===== config.mk =====
export PLATFORM = ihp-sg13g2
export DESIGN_NAME = pipeline_elastic_stage
export DESIGN_NICKNAME = d
export VERILOG_FILES = /design/src/rtl/pipeline_elastic_stage_pkg.sv /design/src/rtl/pipeline_elastic_stage.sv
export SDC_FILE = /design/constraint.sdc
export NUM_CORES = 1
export LEC_CHECK = 0
export BUFFER_PORTS_ARGS = -buffer_cell sg13g2_buf_4
export CORE_AREA = 25 25 135 127
export DETAILED_ROUTE_END_ITERATION = 10
export DIE_AREA = 0 0 160 152
export MAX_ROUTING_LAYER = Metal4
export PLACE_DENSITY_LB_ADDON = 0.05
export SLEW_MARGIN = 25
export SYNTH_ARGS = -nofsm -noshare
export SYNTH_HDL_FRONTEND = slang
export SYNTH_SLANG_ARGS = --single-unit

===== constraint.sdc =====
create_clock -name clk -period 1.08 [get_ports clk]
set_input_delay 0.216 -clock clk [delete_from_list [all_inputs] [get_ports clk]]
set_output_delay 0.216 -clock clk [all_outputs]
set_load 0.02 [all_outputs]

===== src/rtl/pipeline_elastic_stage_pkg.sv =====
// pipeline_elastic_stage_pkg: shared widths, clog2 helper, default bubble and ID/EX bundle layout
package pipeline_elastic_stage_pkg;
  localparam int WORD_W  = 32;
  localparam int FUNCT_W = 6;
  localparam int SHAMT_W = 5;
  localparam int REG_W   = 5;
  localparam logic [WORD_W-1:0] BUBBLE_DEFAULT = '0;
  typedef struct packed {
    logic [FUNCT_W-1:0] funct;
    logic [SHAMT_W-1:0] shamt;
    logic [WORD_W-1:0]  op_a;
    logic [WORD_W-1:0]  op_b;
    logic               mem_rd;
    logic               mem_wr;
    logic [REG_W-1:0]   rd_addr;
    logic               reg_wr;
    logic               cp_wr;
    logic               exc_ovf;
    logic               exc_sys;
  } idex_t;
  function automatic int clog2(input int v);
    int r;
    r = 0;
    for (int i = 0; i < 31; i++)
      if ((1 << i) < v) r = i + 1;
    return r;
  endfunction
endpackage


===== src/rtl/pipeline_elastic_stage.sv =====
// pipeline_elastic_stage: DEPTH-entry elastic buffer between pipeline stages with valid/ready, flush and bubble output
// Ports: clk, rst (async, active-low), flush (sync kill), in_valid/in_ready/in_data (producer side),
//        out_valid/out_ready/out_data (consumer side), level (registered occupancy)
module pipeline_elastic_stage
  import pipeline_elastic_stage_pkg::*;
#(
  parameter int DATA_WIDTH = 32,
  parameter int DEPTH = 2,
  parameter logic [DATA_WIDTH-1:0] BUBBLE = DATA_WIDTH'(BUBBLE_DEFAULT)
) (
  input  logic                         clk,
  input  logic                         rst,
  input  logic                         flush,
  input  logic                         in_valid,
  output logic                         in_ready,
  input  logic [DATA_WIDTH-1:0]        in_data,
  output logic                         out_valid,
  input  logic                         out_ready,
  output logic [DATA_WIDTH-1:0]        out_data,
  output logic [clog2(DEPTH+1)-1:0]    level
);
  localparam int LW = clog2(DEPTH + 1);
  localparam int PW = DEPTH > 1 ? clog2(DEPTH) : 1;
  localparam logic [LW-1:0] C_ONE = LW'(1);
  localparam logic [LW-1:0] C_DEPTH = LW'(DEPTH);
  localparam logic [PW-1:0] P_ONE = PW'(1);
  localparam logic [PW-1:0] P_LAST = PW'(DEPTH - 1);
  logic [DATA_WIDTH-1:0] mem_q [DEPTH];
  logic [LW-1:0] count_q, count_d;
  logic [PW-1:0] rd_ptr_q, rd_ptr_d, wr_ptr_q, wr_ptr_d;
  logic in_ready_q, in_ready_d;
  logic push, pop;
  always_comb begin
    push = in_valid & in_ready_q & ~flush;
    pop = out_valid & out_ready & ~flush;
    // explicit wrap so non-power-of-two depths never index past the last entry
    wr_ptr_d = flush ? '0 : push ? (wr_ptr_q == P_LAST ? '0 : wr_ptr_q + P_ONE) : wr_ptr_q;
    rd_ptr_d = flush ? '0 : pop ? (rd_ptr_q == P_LAST ? '0 : rd_ptr_q + P_ONE) : rd_ptr_q;
    count_d = flush ? '0 : (push & ~pop) ? count_q + C_ONE : (pop & ~push) ? count_q - C_ONE : count_q;
    // ready looks at next occupancy so it is a flop with no path from out_ready
    in_ready_d = count_d < C_DEPTH;
  end
  always_ff @(posedge clk or negedge rst)
    if (!rst) begin
      count_q <= '0;
      rd_ptr_q <= '0;
      wr_ptr_q <= '0;
      in_ready_q <= 1'b0;
    end else begin
      count_q <= count_d;
      rd_ptr_q <= rd_ptr_d;
      wr_ptr_q <= wr_ptr_d;
      in_ready_q <= in_ready_d;
    end
  always_ff @(posedge clk)
    if (push) mem_q[wr_ptr_q] <= in_data;
  assign out_valid = count_q != '0;
  assign out_data = out_valid ? mem_q[rd_ptr_q] : BUBBLE;
  assign in_ready = in_ready_q;
  assign level = count_q;
endmodule


==> out/summary.txt, run 1 <==
maximum clock frequency = 814 MHz
CTS clk-pin slew, worst paths = 0.03 ns
post-DP HPWL = 8460 um
nets@finish = 485
Worst Path Buf+Inv = 3
Inserted Clock Buffers = 17
Vias per Instance = 5.02
slew of the pin with the lowest slew margin = 0.188 ns
later-pin clock latency in the skew report = 0.33 ns
Slew headroom = 92.5%
io pins = 73
violated checks = fanout limit, setup timing
Root Buffer = buf_4
initial antenna violation count = 0
pwr/cell area = 893 nW/um2
YS warnings = 1
TritonRoute pass-1 iters = 4
first-pass GRT wire length = 17,700 um
IO buf count = 72
DR WL Metal4 = 40 um
prevailing post-synth register cell = dfrbpq_1
initial core utilization = 54.2%
max cap viols = 0
total chip power = 7780 uW
cell row count = 26
Routed Antenna Nets = 0
synthesized area = 5830 um2
Bufs on Longest Clock Path = 2
Critical Path RT = 0.86 ns
worst setup margin = -0.149 ns
Final setup viols = 33
die area = 24,300 um2
core area = 10,800 um2
Synth top area share = 57.9%
mean area per synthesized cell = 21.6 um2
Sink Count = 69
post-route Metal2 wirelength = 6590 um
Hold WC Path Type = input port to register
worst vdd ir = 0.0152 V
Tapcell Cnt = 0
fillers = 381
Area growth, synth to finish = 49.3%
critical path's slowest cell = dfrbpq_2
RSZ-0062 raised after global routing = yes
Worst path most repeated cell = buf_8
Chip Height = 152 um
layout cell share with drive strength beyond 1 = 35.2%
CP arrival = 1.01 ns
CTS tree = built
largest net degree at the start of global routing = 17
hold slack = 0.0477 ns
status = finished, violations left
Crit path largest cell delay = 0.20 ns
Seq/Total Area, Yosys = 57.9%
vias in the first global route = 2,621
Lkg Pwr = 0.222 uW
delay-heaviest family, CP = buffers and inverters
Initial DRC Count = 93
Slew Viols, Final = 0
pins over their fanout limit = 1
CP Class = register to output pin
Crit Path Max Fanout = 8
critical path capture point type = output pin
cell accounting for the most synthesized area = dfrbpq_1
Mapped Cells = 270
Metal3 routed WL = 4840 um
GRT Residual Overflow = 0
fin crit share = 114%
total routed wirelength = 11,500 um
Residual DRC = 0
total track usage = 9.09%
synth unique cells = 20
top cells by area, synth = dfrbpq_1 (58%), mux2_1 (19%), a21oi_1 (5.4%)
n_diodes = 0
Max H-tree Level = 4
Setup crit start kind = register
Seq cells post-synth = 69
via count = 2,295
Final Skew = 0.00267 ns
final hold violations = 0
routed len/inst = 25.1 um
die span in x = 160 um
cells along the critical path = buf_8, buf_8, nand2b_1, a21oi_2, buf_8
post-route minimum period = 1.23 ns
GPL Wtd Cong = 0.625
==> cells by family (layout without fill, tap and decap cells) <==
family	count (synthesis)	after routing	synth area share [%]
compound gates	36	36	5.60
xor+xnor	2	2	0.498
buf+inv	19	143	3.95
flops	69	69	57.9
mux	66	66	20.7
other cells	1	64	0.124
simple gates	77	77	11.2
==> power breakdown <==
| part | switching [uW] | internal (uW) |
|---|---|---|
| clock network | 717 | 1140 |
| logic | 523 | 877 |
| registers | 228 | 4290 |
==> worst paths after layout <==
check | startpoint | end | slack (ns) | cells after the start
max | rd_ptr_q$_DFFE_PN0P_ | out_data[6] | -0.15 | 5
min | flush | rd_ptr_q$_DFFE_PN0P_ | 0.05 | 2
max reg2reg | in_ready$_DFF_PN0_ | mem_q[1][28]$_DFFE_PP_ | 0.06 | 5
min reg2reg | mem_q[0][9]$_DFFE_PP_ | mem_q[0][9]$_DFFE_PP_ | 0.32 | 1
max in group asynchronous | rst | level[1]$_DFF_PN0_ | 0.97 | 1
min in group asynchronous | rst | wr_ptr_q$_DFFE_PN0P_ | 0.09 | 1
==> repair_timing <==
action | 4_1_cts | 5_1_grt
endpoints found under the setup margin | 33 | 34
hold buffers | 0 | 0
pin swaps | 29 | 6
setup buffers | 7 | 1
gates resized for setup | 82 | 20
==> synthesized netlist by cell type, types with 2 or more instances <==
library cell   n
mux2_1        62
dfrbpq_1      69
nand2_1       33
inv_1          3
mux2_2         4
buf_8          6
buf_1         10
nor2b_1        2
a21oi_1       35
nor3_2         2
nand2b_1      32
nor2_1         4
==> metrics by stage <==
step / setup TNS (ns) / util, % / area, um2 / instances / worst slack (ns)
after floorplan: 0 / - / 6290 / 333 / 0.0595
after global placement: 0 / 69.8 / 7510 / 422 / 0.0644
after detailed placement: 0 / 69.8 / 7510 / 422 / 0.0472
after CTS: -3.99 / 79.6 / 8560 / 457 / -0.145
after global routing: -6.08 / 81.0 / 8710 / 457 / -0.220
final: -3.70 / 81.0 / 8710 / 457 / -0.149
==> layout make-up <==
type                       instances  area [um2]  area share [%]
tie                               64         464            5.33
multi-input combinational        181        2380            27.4
inverter                           3        21.8           0.250
clock buffer                      17         392            4.50
clock inverter                    11        59.9           0.687
timing repair buffer             112        2000            23.0
sequential                        69        3380            38.8
==> placed cells by master (no fill, tap or decap) <==
master,Yosys,final
a21oi_2,0,28
nand2b_2,0,1
and3_1,1,1
mux2_2,4,4
nand3_1,1,1
buf_16,0,2
a21oi_1,35,7
xnor2_1,1,1
mux2_1,62,62
tiehi,1,64
xor2_1,1,1
nand3b_1,1,1
nor2b_1,2,2
nand2_2,1,3
buf_4,0,50
o21ai_1,1,1
dfrbpq_1,69,67
nor2_2,0,1
buf_2,0,5
nand2b_1,32,31
inv_4,0,1
buf_1,10,10
nand2_1,33,31
nor2_1,4,3
nor3_2,2,2
buf_8,6,62
dfrbpq_2,0,2
inv_1,3,13
==> routing by layer <==
metal | GRT usage [%] | up-vias | part of all wire [%]
Metal1 | - | 1280 | -
Metal2 | 16.6 | 1005 | 57
Metal3 | 10.3 | 10 | 42
Metal4 | 0 | 0 | 0.35
Metal5 | - | - | 0
==> state kept, by name, summed over array words and instances, names as in the netlist <==
name and flops:
wr_ptr_q 1, mem_q 64, rd_ptr_q 1, in_ready 1
level 2
No activity file was read; power rests on OpenSTA's default activity.
==> run 2: changes to the inputs <==
- CELL_PAD_IN_SITES_DETAIL_PLACEMENT: not set -> 0
- CELL_PAD_IN_SITES_GLOBAL_PLACEMENT: not set -> 2
- CORE_AREA: 25 25 135 127 -> 25 25 157 147
- DIE_AREA: 0 0 160 152 -> 0 0 182 172
==> out/summary.txt, run 2 (same netlist as run 1, synthesis figures left out) <==
Hold EP = wr_ptr_q$_DFFE_PN0P_
most frequent cells in the layout = dfrbpq_1 (66), tiehi (64), mux2_1 (62), buf_8 (62), buf_4 (44)
io pins = 73
Non-Filler Instances = 462
Sink Count = 69
max cap viols = 0
CTS clk-pin slew, worst paths = 0.03 ns
maximum clock frequency = 809 MHz
CTS tree = built
R2R Path End = mem_q[0][0]$_DFFE_PP_
slew of the pin with the lowest slew margin = 0.189 ns
Hold WC Path Type = input port to register
Max H-tree Level = 4
later-pin clock latency in the skew report = 0.33 ns
Largest register FFs = 64
Chip Height = 172 um
CP arrival = 1.02 ns
Crit Path Max Fanout = 7
hold slack = 0.0437 ns
reg-to-reg startpoint = in_ready$_DFF_PN0_
Final Skew = 0.00169 ns
Inserted Clock Buffers = 17
CP Class = register to output pin
Reg2Reg Depth = 4
TritonRoute pass-1 iters = 4
Tapcell Cnt = 0
Lkg Pwr = 0.495 uW
nets@finish = 490
status = finished, violations left
Most flops, register = mem_q
critical path capture point type = output pin
Final setup viols = 33
Crit path largest cell delay = 0.21 ns
via count = 2,285
pwr/cell area = 888 nW/um2
RSZ-0062 raised after global routing = yes
Vias per Instance = 4.95
post-route minimum period = 1.24 ns
Metal3 routed WL = 5140 um
GRT Residual Overflow = 0
Root Buffer = buf_4
Initial DRC Count = 71
worst vdd ir = 0.00750 V
final hold violations = 0
commonest non-fill, non-tap cell in the layout = dfrbpq_1
post-DP HPWL = 8580 um
vias in the first global route = 2,674
Residual DRC = 0
reg-to-reg setup timing slack = 0.13 ns
violated checks = fanout limit, setup timing
Bufs on Longest Clock Path = 2
cell row count = 31
initial antenna violation count = 0
cells along the critical path = buf_8, buf_2, nand2b_1, a21oi_2, buf_8
IO buf count = 72
pins over their fanout limit = 1
Placed Cells = 425
total track usage = 7.22%
worst hold start = flush
total routed wirelength = 11,300 um
Hold Crit Depth = 2
DR WL Metal4 = 49 um
worst setup margin = -0.156 ns
die area = 31,300 um2
Setup TNS = -4.10 ns
GPL Wtd Cong = 0.626
Area growth, synth to finish = 50.4%
critical path's slowest cell = dfrbpq_2
core area = 15,400 um2
Slew Viols, Final = 0
first-pass GRT wire length = 17,800 um
fin crit share = 114%
post-route Metal2 wirelength = 6070 um
layout cell share with drive strength beyond 1 = 35.5%
Routed Antenna Nets = 0
fillers = 829
initial core utilization = 37.9%
largest net degree at the start of global routing = 17
routed len/inst = 24.4 um
die span in x = 182 um
Setup crit start kind = register
Slew headroom = 92.5%
n_diodes = 0
Critical Path RT = 0.86 ns
Worst path most repeated cell = buf_8
[run 2: changes by cell type in the layout (fill, tap and decap cells not counted), moves of 4 or more]
cell | before | now
buf_4 | 50 | 44
buf_1 | 10 | 15
buf_2 | 5 | 10
a21oi_1 | 7 | 3
a21oi_2 | 28 | 32
[run 2: worst max path at each step]
| stage | from | end | slack [ns] | cells after the start |
|---|---|---|---|---|
| global placement | in_valid | mem_q[1][0]$_DFFE_PP_ | 0.07 | 6 |
| global route | rd_ptr_q$_DFFE_PN0P_ | out_data[6] | -0.23 | 5 |
| finish | rd_ptr_q$_DFFE_PN0P_ | out_data[0] | -0.16 | 5 |
| detailed placement | in_valid | mem_q[0][0]$_DFFE_PP_ | 0.06 | 5 |
| floorplan | in_ready$_DFF_PN0_ | mem_q[0][10]$_DFFE_PP_ | 0.06 | 4 |
| CTS | rd_ptr_q$_DFFE_PN0P_ | out_data[9] | -0.17 | 5 |
[run 2: timing repair]
| action | CTS | global route |
|---|---|---|
| setup endpoints to repair | 33 | 33 |
| setup buffers | 3 | 7 |
| endpoints found under the hold margin | 0 | 0 |
| pin swaps | 29 | 2 |
| hold buffers | 0 | 0 |
| gates resized for setup | 81 | 15 |
[run 2: worst max-delay path, delay by kind of cell (launching register included)]
kind	cells	cell delay (ns)
and+or+nand+nor	1	0.10
buffers and inverters	3	0.28
AOI/OAI and AO/OA	1	0.09
DFF	1	0.21
[run 2: power by group]
group | total [uW] | switching (uW) | internal [uW]
logic | 1410 | 519 | 887
clock network | 1880 | 734 | 1150
registers | 4500 | 212 | 4290
total | 7790 | 1470 | 6320
[run 2: final cells by class]
cell class	count	area, um2	area share (%)
clock buffer	17	392	4.47
clock inverter	11	59.9	0.683
inverter	3	29.0	0.331
multi-input combinational	181	2400	27.3
sequential	69	3390	38.6
tie	64	464	5.29
timing repair buffer	117	2040	23.3
[run 2: per-layer routing]
| metal | GRT usage [%] | share of wire [%] |
|---|---|---|
| Metal4 | 0 | 0.44 |
| Metal5 | - | 0 |
| Metal3 | 8.79 | 46 |
| Metal2 | 12.4 | 54 |
[run 2: per-stage QoR]
stage	power, uW	instance area (um2)	util, %	worst slack, ns
after floorplan	5190	6290	-	0.0595
after global placement	5660	7580	49.2	0.0731
after detailed placement	5670	7580	49.2	0.0585
after CTS	7820	8640	56.1	-0.173
after global routing	8130	8770	56.9	-0.231
final	7790	8770	56.9	-0.156
